[src/rtl/eproj_wing_controller_pkg.sv]
// Shared definitions for the enemy wing: default wing sizes, the per-ship
// state encoding, and the inclusive-exclusive span test used by the raster
// on-tests.
package galaga_lib;

  localparam int NS  = 4;  // enemy ships in the wing
  localparam int NPE = 8;  // projectile slots shared by the wing

  typedef enum logic [1:0] {
    ST_ENTER = 2'd0,
    ST_FORM  = 2'd1,
    ST_DEAD  = 2'd2
  } ship_state_e;

  // lo <= pt < lo + size, evaluated on 11 bits so objects near the right or
  // bottom edge of the 10-bit space never wrap back to column/row 0.
  function automatic logic in_span(input logic [9:0]  lo,
                                   input logic [9:0]  pt,
                                   input logic [10:0] size);
    return ({1'b0, pt} >= {1'b0, lo}) && ({1'b0, pt} < ({1'b0, lo} + size));
  endfunction

endpackage

[src/rtl/eproj_wing_controller_eship_unit.sv]
// One enemy ship: ENTER/FORM/DEAD state machine plus respawn down-counter.
// Ports:
//   frame_clk         frame-rate clock
//   rst               asynchronous active-high reset
//   init_x, init_y    spawn point (used at reset and on respawn)
//   sched_x, sched_y  formation target for this frame
//   coll              hit by a player projectile
//   state             current ship state
//   pos_x, pos_y      current (pre-update) ship position
module eship_unit
  import galaga_lib::*;
#(
  parameter int SHIP_STEP = 2,
  parameter int RESPAWN   = 120
) (
  input  logic        frame_clk,
  input  logic        rst,
  input  logic [9:0]  init_x,
  input  logic [9:0]  init_y,
  input  logic [9:0]  sched_x,
  input  logic [9:0]  sched_y,
  input  logic        coll,
  output ship_state_e state,
  output logic [9:0]  pos_x,
  output logic [9:0]  pos_y
);

  localparam int                 CNT_W    = $clog2(RESPAWN + 1);
  localparam logic signed [11:0] STEP_S   = 12'(SHIP_STEP);
  localparam logic [CNT_W-1:0]   CNT_LOAD = CNT_W'(RESPAWN - 1);

  ship_state_e      state_q, state_d;
  logic [9:0]       x_q, x_d, y_q, y_d;
  logic [CNT_W-1:0] cnt_q, cnt_d;
  logic             fresh_q, fresh_d;
  logic [9:0]       cur_x, cur_y;

  // Reset cannot load a live input into a flop cleanly, so after reset the
  // position is taken straight from the spawn inputs until the first frame
  // edge captures it.
  assign cur_x = fresh_q ? init_x : x_q;
  assign cur_y = fresh_q ? init_y : y_q;
  assign pos_x = cur_x;
  assign pos_y = cur_y;
  assign state = state_q;

  function automatic logic signed [11:0] diff(input logic [9:0] cur, input logic [9:0] tgt);
    return $signed({2'b00, tgt}) - $signed({2'b00, cur});
  endfunction

  function automatic logic near(input logic [9:0] cur, input logic [9:0] tgt);
    return (diff(cur, tgt) <= STEP_S) && (diff(cur, tgt) >= -STEP_S);
  endfunction

  // One step toward the target; within a step it lands exactly on it.
  function automatic logic [9:0] step_toward(input logic [9:0] cur, input logic [9:0] tgt);
    if (diff(cur, tgt) > STEP_S)  return cur + 10'(SHIP_STEP);
    if (diff(cur, tgt) < -STEP_S) return cur - 10'(SHIP_STEP);
    return tgt;
  endfunction

  always_comb begin
    // NOTE: every signal written here gets a default first, so no path can
    // leave one unassigned and infer a latch.
    state_d = state_q;
    x_d     = cur_x;
    y_d     = cur_y;
    cnt_d   = cnt_q;
    fresh_d = 1'b0;
    case (state_q)
      ST_ENTER: begin
        if (coll) begin
          state_d = ST_DEAD;
          cnt_d   = CNT_LOAD;
        end else begin
          x_d = step_toward(cur_x, sched_x);
          y_d = step_toward(cur_y, sched_y);
          if (near(cur_x, sched_x) && near(cur_y, sched_y)) state_d = ST_FORM;
        end
      end
      ST_FORM: begin
        if (coll) begin
          state_d = ST_DEAD;
          cnt_d   = CNT_LOAD;
        end else begin
          x_d = sched_x;
          y_d = sched_y;
        end
      end
      ST_DEAD: begin
        // Hits are ignored while dead; only the counter matters.
        if (cnt_q == '0) begin
          state_d = ST_ENTER;
          x_d     = init_x;
          y_d     = init_y;
        end else begin
          cnt_d = cnt_q - CNT_W'(1);
        end
      end
      default: state_d = ST_ENTER;
    endcase
  end

  // NOTE: state registers use non-blocking assignments so every flop samples
  // the values from before the edge, independent of block ordering.
  always_ff @(posedge frame_clk or posedge rst) begin
    if (rst) begin
      state_q <= ST_ENTER;
      x_q     <= '0;
      y_q     <= '0;
      cnt_q   <= '0;
      fresh_q <= 1'b1;
    end else begin
      state_q <= state_d;
      x_q     <= x_d;
      y_q     <= y_d;
      cnt_q   <= cnt_d;
      fresh_q <= fresh_d;
    end
  end

endmodule

[src/rtl/eproj_wing_controller.sv]
// Enemy wing controller: NS ships (eship_unit each) sharing NPE projectile
// slots. Fire requests from formed ships are served in ship order into the
// lowest free slot; live projectiles fall until they hit the player or leave
// the screen. Combinational raster on-tests and offsets feed the renderer.
// Ports:
//   frame_clk, Reset               frame clock, async active-high reset
//   DrawX, DrawY                   current raster pixel
//   EShipInitialX/Y                shared spawn point
//   ESchedX/Y, ESchedFire          per-ship formation target and fire request
//   EShipColl, EProjColl           ship hit / projectile hit player
//   EShipOn, EShipDistX/Y          ship on-pixel flags and lowest-index offset
//   EProjOn, EProjDistX/Y          projectile on-pixel flags and offset
//   EShipAlive                     ship in ENTER or FORM
//   EProjDrop                      a fire request found no free slot
module eproj_wing_controller #(
  parameter int NS            = galaga_lib::NS,
  parameter int NPE           = galaga_lib::NPE,
  parameter int SHIP_SIZE     = 16,
  parameter int PROJ_SIZE     = 4,
  parameter int SHIP_STEP     = 2,
  parameter int PROJ_STEP     = 4,
  parameter int RESPAWN       = 120,
  parameter int SCREEN_BOTTOM = 479
) (
  input  logic                 frame_clk,
  input  logic                 Reset,
  input  logic [9:0]           DrawX,
  input  logic [9:0]           DrawY,
  input  logic [9:0]           EShipInitialX,
  input  logic [9:0]           EShipInitialY,
  input  logic [NS-1:0][9:0]   ESchedX,
  input  logic [NS-1:0][9:0]   ESchedY,
  input  logic [NS-1:0]        ESchedFire,
  input  logic [NS-1:0]        EShipColl,
  input  logic [NPE-1:0]       EProjColl,
  output logic [NS-1:0]        EShipOn,
  output logic [9:0]           EShipDistX,
  output logic [9:0]           EShipDistY,
  output logic [NPE-1:0]       EProjOn,
  output logic [9:0]           EProjDistX,
  output logic [9:0]           EProjDistY,
  output logic [NS-1:0]        EShipAlive,
  output logic                 EProjDrop
);

  galaga_lib::ship_state_e ship_state [NS];
  logic [9:0]              ship_x [NS];
  logic [9:0]              ship_y [NS];

  for (genvar g = 0; g < NS; g++) begin : g_ship
    eship_unit #(
      .SHIP_STEP (SHIP_STEP),
      .RESPAWN   (RESPAWN)
    ) u_ship (
      .frame_clk (frame_clk),
      .rst       (Reset),
      .init_x    (EShipInitialX),
      .init_y    (EShipInitialY),
      .sched_x   (ESchedX[g]),
      .sched_y   (ESchedY[g]),
      .coll      (EShipColl[g]),
      .state     (ship_state[g]),
      .pos_x     (ship_x[g]),
      .pos_y     (ship_y[g])
    );
    assign EShipAlive[g] = (ship_state[g] != galaga_lib::ST_DEAD);
  end

  logic [NPE-1:0] live_q, live_d;
  logic [9:0]     px_q [NPE];
  logic [9:0]     px_d [NPE];
  logic [9:0]     py_q [NPE];
  logic [9:0]     py_d [NPE];
  logic           drop_q, drop_d;
  logic [NPE-1:0] free_slots;
  logic           found;

  always_comb begin
    live_d = live_q;
    px_d   = px_q;
    py_d   = py_q;
    drop_d = 1'b0;
    found  = 1'b0;
    // Only slots free before this edge are offered, so a slot released this
    // frame waits one frame before reuse.
    free_slots = ~live_q;

    for (int j = 0; j < NPE; j++) begin
      if (live_q[j]) begin
        if (EProjColl[j]) begin
          live_d[j] = 1'b0;
        end else if ({1'b0, py_q[j]} + 11'(PROJ_STEP) > 11'(SCREEN_BOTTOM)) begin
          live_d[j] = 1'b0;
        end else begin
          py_d[j] = py_q[j] + 10'(PROJ_STEP);
        end
      end
    end

    // Fire eligibility uses the pre-update state, so a formed ship that is
    // hit on this edge still launches.
    for (int i = 0; i < NS; i++) begin
      if (ESchedFire[i] && ship_state[i] == galaga_lib::ST_FORM) begin
        found = 1'b0;
        for (int j = 0; j < NPE; j++) begin
          if (!found && free_slots[j]) begin
            found         = 1'b1;
            free_slots[j] = 1'b0;
            live_d[j]     = 1'b1;
            px_d[j]       = ship_x[i] + 10'(SHIP_SIZE / 2 - PROJ_SIZE / 2);
            py_d[j]       = ship_y[i] + 10'(SHIP_SIZE);
          end
        end
        if (!found) drop_d = 1'b1;
      end
    end
  end

  always_ff @(posedge frame_clk or posedge Reset) begin
    if (Reset) begin
      live_q <= '0;
      drop_q <= 1'b0;
      // NOTE: slot positions are a small register array with a defined reset
      // value, so they are reset explicitly rather than left as RAM.
      for (int j = 0; j < NPE; j++) begin
        px_q[j] <= '0;
        py_q[j] <= '0;
      end
    end else begin
      live_q <= live_d;
      drop_q <= drop_d;
      px_q   <= px_d;
      py_q   <= py_d;
    end
  end

  assign EProjDrop = drop_q;

  // Raster on-tests; the descending scan leaves the lowest-index hit's offset.
  always_comb begin
    EShipOn    = '0;
    EShipDistX = '0;
    EShipDistY = '0;
    for (int i = NS - 1; i >= 0; i--) begin
      EShipOn[i] = EShipAlive[i]
                 && galaga_lib::in_span(ship_x[i], DrawX, 11'(SHIP_SIZE))
                 && galaga_lib::in_span(ship_y[i], DrawY, 11'(SHIP_SIZE));
      if (EShipOn[i]) begin
        EShipDistX = DrawX - ship_x[i];
        EShipDistY = DrawY - ship_y[i];
      end
    end
  end

  always_comb begin
    EProjOn    = '0;
    EProjDistX = '0;
    EProjDistY = '0;
    for (int j = NPE - 1; j >= 0; j--) begin
      EProjOn[j] = live_q[j]
                 && galaga_lib::in_span(px_q[j], DrawX, 11'(PROJ_SIZE))
                 && galaga_lib::in_span(py_q[j], DrawY, 11'(PROJ_SIZE));
      if (EProjOn[j]) begin
        EProjDistX = DrawX - px_q[j];
        EProjDistY = DrawY - py_q[j];
      end
    end
  end

endmodule

[config.mk]
export PLATFORM = ihp-sg13g2
export DESIGN_NAME = eproj_wing_controller
export DESIGN_NICKNAME = d
export VERILOG_FILES = /design/src/rtl/eproj_wing_controller_pkg.sv /design/src/rtl/eproj_wing_controller_eship_unit.sv /design/src/rtl/eproj_wing_controller.sv
export SDC_FILE = /design/constraint.sdc
export NUM_CORES = 2
export LEC_CHECK = 0
export BUFFER_PORTS_ARGS = -buffer_cell sg13g2_buf_2
export CAP_MARGIN = 40
export CORE_AREA = 18 18 409 412
export DETAILED_ROUTE_END_ITERATION = 6
export DIE_AREA = 0 0 427 430
export GPL_TIMING_DRIVEN = 0
export PLACE_DENSITY = 0.68
export SETUP_SLACK_MARGIN = 0.1
export SLEW_MARGIN = 25
export SYNTH_ARGS = -nofsm -noshare
export SYNTH_HDL_FRONTEND = slang
export SYNTH_HIERARCHICAL = 1
export SYNTH_SLANG_ARGS = --single-unit
export TNS_END_PERCENT = 10
[constraint.sdc]
create_clock -name frame_clk -period 5.19 [get_ports frame_clk]
set_input_delay 0.7785 -clock frame_clk [delete_from_list [all_inputs] [get_ports frame_clk]]
set_output_delay 0.7785 -clock frame_clk [all_outputs]
set_load 0.005 [all_outputs]
* Word-level counts from Yosys, hierarchy flattened
Index checks and enable logic that the tools add are counted.
Widths: inputs -> output; s select.
** Cells by class
- Add/subtract/negate cells :: 92
- $lt $le $gt $ge :: 88
- Equality and inequality tests :: 32
- Multiplexer cells :: 436
- Bitwise gates (word level) :: 1
- Reduce and logical (&&, ||, !) cells :: 144
** Operators with widths (number)
- $mux 10 :: 176
- $mux 80 :: 8
- $lt 10x11->1 :: 24
- $ge 10x10->1 :: 24
- $pmux 10 s3 :: 8
- $sub 10x10->10 :: 24
- $mux 1 :: 205
- $add 10x3->11 const B :: 16
- $add 10x3->10 const B :: 12
- $ge 12x2->1 const B :: 8
- $gt 12x3->1 const B :: 8
- $le 12x3->1 const B :: 8
- $lt 12x2->1 const B :: 8
- $logic_and 1x1->1 :: 92
- $add 10x5->11 const B :: 8
- $gt 11x9->1 const B :: 8
- $sub 10x10->11 :: 8
- $add 10x2->10 const B :: 8
- $sub 10x2->10 const B :: 8
- $mux 7 :: 8
- $mux 8 :: 7
- $pmux 7 s2 :: 4
- $add 10x5->10 const B :: 4
- $mux 2 :: 16
- 14 further kinds :: 93
** Word-level totals
- Register bits :: 286
- Input port bits :: 138
- Word-level logic and storage cells :: 828

* Logic depth before layout (Yosys ltp)
- Depth in word-level cells :: 123
- Depth in mapped cells :: 24

* Modules after synthesis
Netlist, hierarchy kept.
** By module, submodules not included
- eproj_wing_controller :: instances 1, cells each 4228, area an instance 46814.2 um^2, seq. area each 8279.1 um^2
- eship_unit at g_ship[0].u_ship ... :: instances 2, cells each 718, area an instance 8263.6 um^2, seq. area each 1469.7 um^2
- eship_unit at g_ship[2].u_ship :: instances 1, cells each 656, area an instance 7748.2 um^2, seq. area each 1469.7 um^2
- eship_unit at g_ship[3].u_ship :: instances 1, cells each 659, area an instance 7693.8 um^2, seq. area each 1469.7 um^2

* Least setup slack after synthesis
OpenSTA, ideal clock, no wires.
- Path type :: in2out
- Start :: input port EShipInitialX[1]
- End :: output port EShipDistY[0]
- Data arrival time :: 2.677 ns
- Data required time :: 4.411 ns
- Slack :: 1.734 ns
- Stages on the path :: 19
- Buffers on the path :: 6
- Path through :: mux2_1 -> buf_1 -> buf_4 -> nor2b_1 -> a221oi_1 -> nand4_1 -> buf_2 -> a221oi_1 -> nor4_1 -> o21ai_1 -> buf_2 -> and2_1 -> a221oi_1 -> a21oi_1 -> nand2b_2 -> buf_8 -> buf_16 -> mux2_1 -> a221oi_1
** RTL lines
- start, declared :: RTL line eproj_wing_controller.sv:29 : input logic [9:0] EShipInitialX,
- end, declared :: RTL line eproj_wing_controller.sv:38 : output logic [9:0] EShipDistY,

* Worst setup path after layout
- Start :: input port DrawY[5]
- End :: output port EProjDistX[0]
** On the way
- Cells in the longest elaborated chain, start to end :: 11
** RTL lines
- start, declared :: RTL line eproj_wing_controller.sv:28 : input logic [9:0] DrawY,
- $lt 10x11->1 / $ge 10x10->1 (equally long branches) :: RTL line eproj_wing_controller_pkg.sv:20 : return ({1'b0, pt} >= {1'b0, lo}) && ({1'b0, pt} < ({1'b0, lo} + size));
- $logic_and 1x1->1 :: RTL line eproj_wing_controller_pkg.sv:20
- $logic_and 1x1->1 :: RTL line eproj_wing_controller.sv:162 : && galaga_lib::in_span(py_q[j], DrawY, 11'(PROJ_SIZE));
- $mux 10 (7 in a row) :: RTL line eproj_wing_controller.sv:163 : if (EProjOn[j]) begin
- $mux 10 * :: RTL line eproj_wing_controller.sv:163
- end, declared :: RTL line eproj_wing_controller.sv:40 : output logic [9:0] EProjDistX,
Mark *: on every way between the ends. The rest lies on a longest branch, timed or not.

==> key figures <==
Run status
  • Run status: complete, no violations

Power and ir drop
  • Power Total: 11.35 mW
  • Leak: 4460 nW
  • Pwr per Cell Area: 131.6 mW/mm^2
  • Worst IR Drop VDD: between 5000 and 6000 uV

Synthesis
  • Cells after Synth: 6979
  • Synth top area share: 0.1797
  • Largest cells by area after synthesis: dfrbpq_1 18%, o21ai_1 8.5%, a21oi_1 6.5%, nand2_1 6.1%, a221oi_1 5.7%
  • Cell area after synthesis: 0.07879 sq mm
  • Yosys cell types: 45
  • Post-synth top flop: dfrbpq_1
  • Leading area contributor after synthesis: dfrbpq_1
  • Yosys reg bits: approximately 290
  • YS warnings: 7
  • Synthesized area per cell: 11.29 sq um
  • Sequential share of the synthesized area: 0.1797

Critical path
  • Worst Setup SP: DrawY[5]
  • Crit Path Class: input pin to output pin
  • CP Max Fanout: 8
  • Reg2reg start: g_ship[3].u_ship/fresh_q
  • Worst Path Arrival: 4.29 ns
  • Required @ worst endpoint: 4.41 ns
  • Startpoint types: input pin
  • Crit end category: output pin

Final layout
  • # fillers: 9220
  • Ratio of cells with drive above 1 in the final layout: 0.09498
  • Number of diodes: 0
  • Nets: roughly 7.8k
  • Synth-to-layout area growth: 9.494%

Floorplan
  • Vert. Die Dim: 430 um
  • DIE AREA: 0.1836 sq mm
  • Num rows: 103
  • Initial Util: 0.5180
  • Die Wd: 427 um
  • Std-Cell Core Area: 0.1521 sq mm
  • IO Pins: 195
  • Well tap count: 0

Drt
  • Detail-routed via count per cell: between 7 and 8
  • Detailed Routing Iterations Pass 1: 6
  • Iter 0 DRT Violations: 7212
  • Metal4 wire len: 52030 um
  • Metal3 wire length: 129800 um
  • DRT Wirelength: 306400 um
  • Final ANT Viol Nets: 0
  • Wl on Metal2: 117800 um
  • Total number of vias: 58.66k
  • Drt wl/cell: 39.98 um
  • # DRC: 0

Timing
  • Final worst-path setup slack: 0.1180 ns
  • Hold Slack: between 0.3 and 0.4 ns
  • Fin. Hold Viols: 0
  • Skew final: 0.01972 ns
  • Pins over their fanout limit: 0
  • Relative max-transition margin: 0.6877
  • RSZ-0062 raised after global routing: yes
  • FMAX: 0.1972 GHz
  • Final Max Tran Viols: 0
  • Slew @ Worst Pin: just under 0.8 ns
  • Setup violators final: 0
  • Fin crit period: ~5.1 ns
  • Period utilisation layout: 0.9773

CTS
  • Hold Buf Count CTS: 0
  • Clock Sinks: 289
  • Root buf cell: buf_16
  • CTS tree: built
  • H-tree Lvls: 3
  • Worst-Skew Late Latency: 0.30 ns
  • Reg clk slew, reported paths: 0.03 ns
  • CTS buffer count: 46
  • Clock Path Buffers: 3

Place
  • Number of I/O port buffers: 110
  • DPL Wire Length: 250200 um
  • Global placement routability congestion: 0.5930
  • Pre-CTS setup slack: -0.7118 ns

Flow run
  • Max cap viols: 0

Global route
  • Largest net degree at the start of global routing: 9
  • Vias in the first global route: 51.61k
  • Remaining global-route overflow: 0
  • GRT Util Overall: 0.2066
  • Antenna violations before repair: 0
  • First-pass GRT wire length: 423900 um

Min path
  • Worst Hold Class: flop to flop
  • Hold path start: g_ship[2].u_ship/cnt_q[6]
[flip-flops by register name, summed over array words and instances (netlist names)]
name / count
px_q: 80
py_q: 80
g_ship.u_ship/x_q: 40
g_ship.u_ship/y_q: 40
g_ship.u_ship/cnt_q: 28
g_ship.u_ship/state: 8
live_q: 8
g_ship.u_ship/fresh_q: 4
EProjDrop: 1
[power by group]
part / switching, mW / internal, mW
combinational: 3.64 / 1.82
clock: 0.841 / 1.40
sequential: 0.122 / 3.52
[final cells by class]
cell class,instances,area [sq um],share of cell area
Multi-Input combinational cell,5421,54510,0.6318
Sequential cell,289,14160,0.1641
Buffer,857,7896,0.09152
Timing Repair Buffer,611,4854,0.05626
Inverter,404,2355,0.02730
Clock buffer,50,2268,0.02629
Tie cell,32,232.2,0.002692
Clock inverter,1,5.443,0.00006309
[stage by stage]
step / std cells / cell area (sq um) / utilization / setup TNS, ns
2_1_floorplan: 7006 / 78990 / - / 0
3_3_place_gp: 7116 / 79990 / 0.5258 / -91.55
3_5_place_dp: 7595 / 83460 / 0.5487 / -4.944
4_1_cts: 7650 / 85930 / 0.5649 / 0
5_1_grt: 7665 / 86270 / 0.5671 / 0
6_report: 7665 / 86270 / 0.5671 / 0
[final timing paths]
kind                       cells after the start  slack, ns                        end
setup / recovery                              18       0.12              EProjDistX[0]
hold / removal                                 2       0.31  g_ship[2].u_ship/cnt_q[6]
setup reg to reg                              26       1.71    g_ship[3].u_ship/y_q[8]
hold reg to reg                                2       0.31  g_ship[2].u_ship/cnt_q[6]
max in group asynchronous                      7       3.05                  live_q[6]
min in group asynchronous                      2       0.90    g_ship[2].u_ship/y_q[9]
[worst max-delay path, cell delays in order]
cell and delay (ns):
buf_4 0.06, buf_1 0.23, inv_2 0.25, buf_2 0.18
buf_1 0.33, buf_2 0.20, buf_1 0.30, nand3_1 0.16
a22oi_1 0.15, nand2_1 0.10, a21o_1 0.17, a221oi_1 0.34
buf_2 0.24, nor2_1 0.15, nand4_1 0.12, nand4_1 0.16
a22oi_1 0.24, buf_2 0.14
[timing repair]
action,in CTS,in global routing
setup endpoints to repair,13,13
gates cloned,0,0
resized for setup,55,65
pin swaps,13,23
setup buffers,5,19
[logic make-up (layout without fill, tap and decap cells)]
family          count (synthesis)  after routing  share of synthesized area
simple gates                 2872           2872                     0.3211
flops                         289            289                     0.1797
compound gates               2080           2080                     0.2769
buf+inv                      1264           1923                     0.1292
mux                           134            134                    0.03086
xor+xnor                      335            335                    0.06172
other cells                     5             32                  0.0004606
[routing by layer]
layer   track usage  vias up  part of all wire
Metal1            -    25860                 -
Metal5     0.008664        -             0.022
Metal3       0.3200     5277              0.42
Metal2       0.4581    27050              0.38
Metal4      0.05846      470              0.17
[cells in the final DEF (no fill, tap or decap), types with 3 or more instances in the layout]
| cell type | n |
|---|---|
| nor4_2 | 19 |
| inv_1 | 353 |
| buf_4 | 101 |
| mux2_1 | 134 |
| nand4_1 | 114 |
| xnor2_1 | 270 |
| buf_16 | 54 |
| nand2b_2 | 3 |
| dfrbpq_1 | 289 |
| nand3b_1 | 66 |
| o21ai_1 | 740 |
| tielo | 28 |
| and2_1 | 189 |
| or3_1 | 38 |
| nand2b_1 | 224 |
| nor3_1 | 240 |
| inv_2 | 39 |
| a21oi_2 | 53 |
| a21oi_1 | 556 |
| and3_1 | 50 |
| nor2b_1 | 153 |
| a221oi_1 | 312 |
| nand2_1 | 666 |
| buf_1 | 952 |
| a21o_1 | 140 |
| buf_8 | 32 |
| nor2_1 | 593 |
| nor2_2 | 13 |
| tiehi | 4 |
| or2_1 | 69 |
| inv_4 | 11 |
| xor2_1 | 65 |
| buf_2 | 379 |
| or4_1 | 26 |
| and4_1 | 34 |
| a22oi_1 | 277 |
| nor4_1 | 66 |
| nand3_1 | 289 |
| nor3_2 | 3 |
| nand2_2 | 11 |
[cell usage after synthesis, types with 66 or more instances]
master and number:
nor2b_1 153, nand2b_1 224, inv_1 367, nand4_1 114
nor2_1 593, dfrbpq_1 289, nand3_1 289, nand3b_1 66
nor3_1 241, and2_1 189, xnor2_1 270, or2_1 69
buf_2 232, o21ai_1 740, a22oi_1 277, a21o_1 140
a21oi_1 565, buf_1 516, nor4_1 68, buf_4 78
mux2_1 134, a221oi_1 312, nand2_1 667
Power figures use the tool's default switching activity.
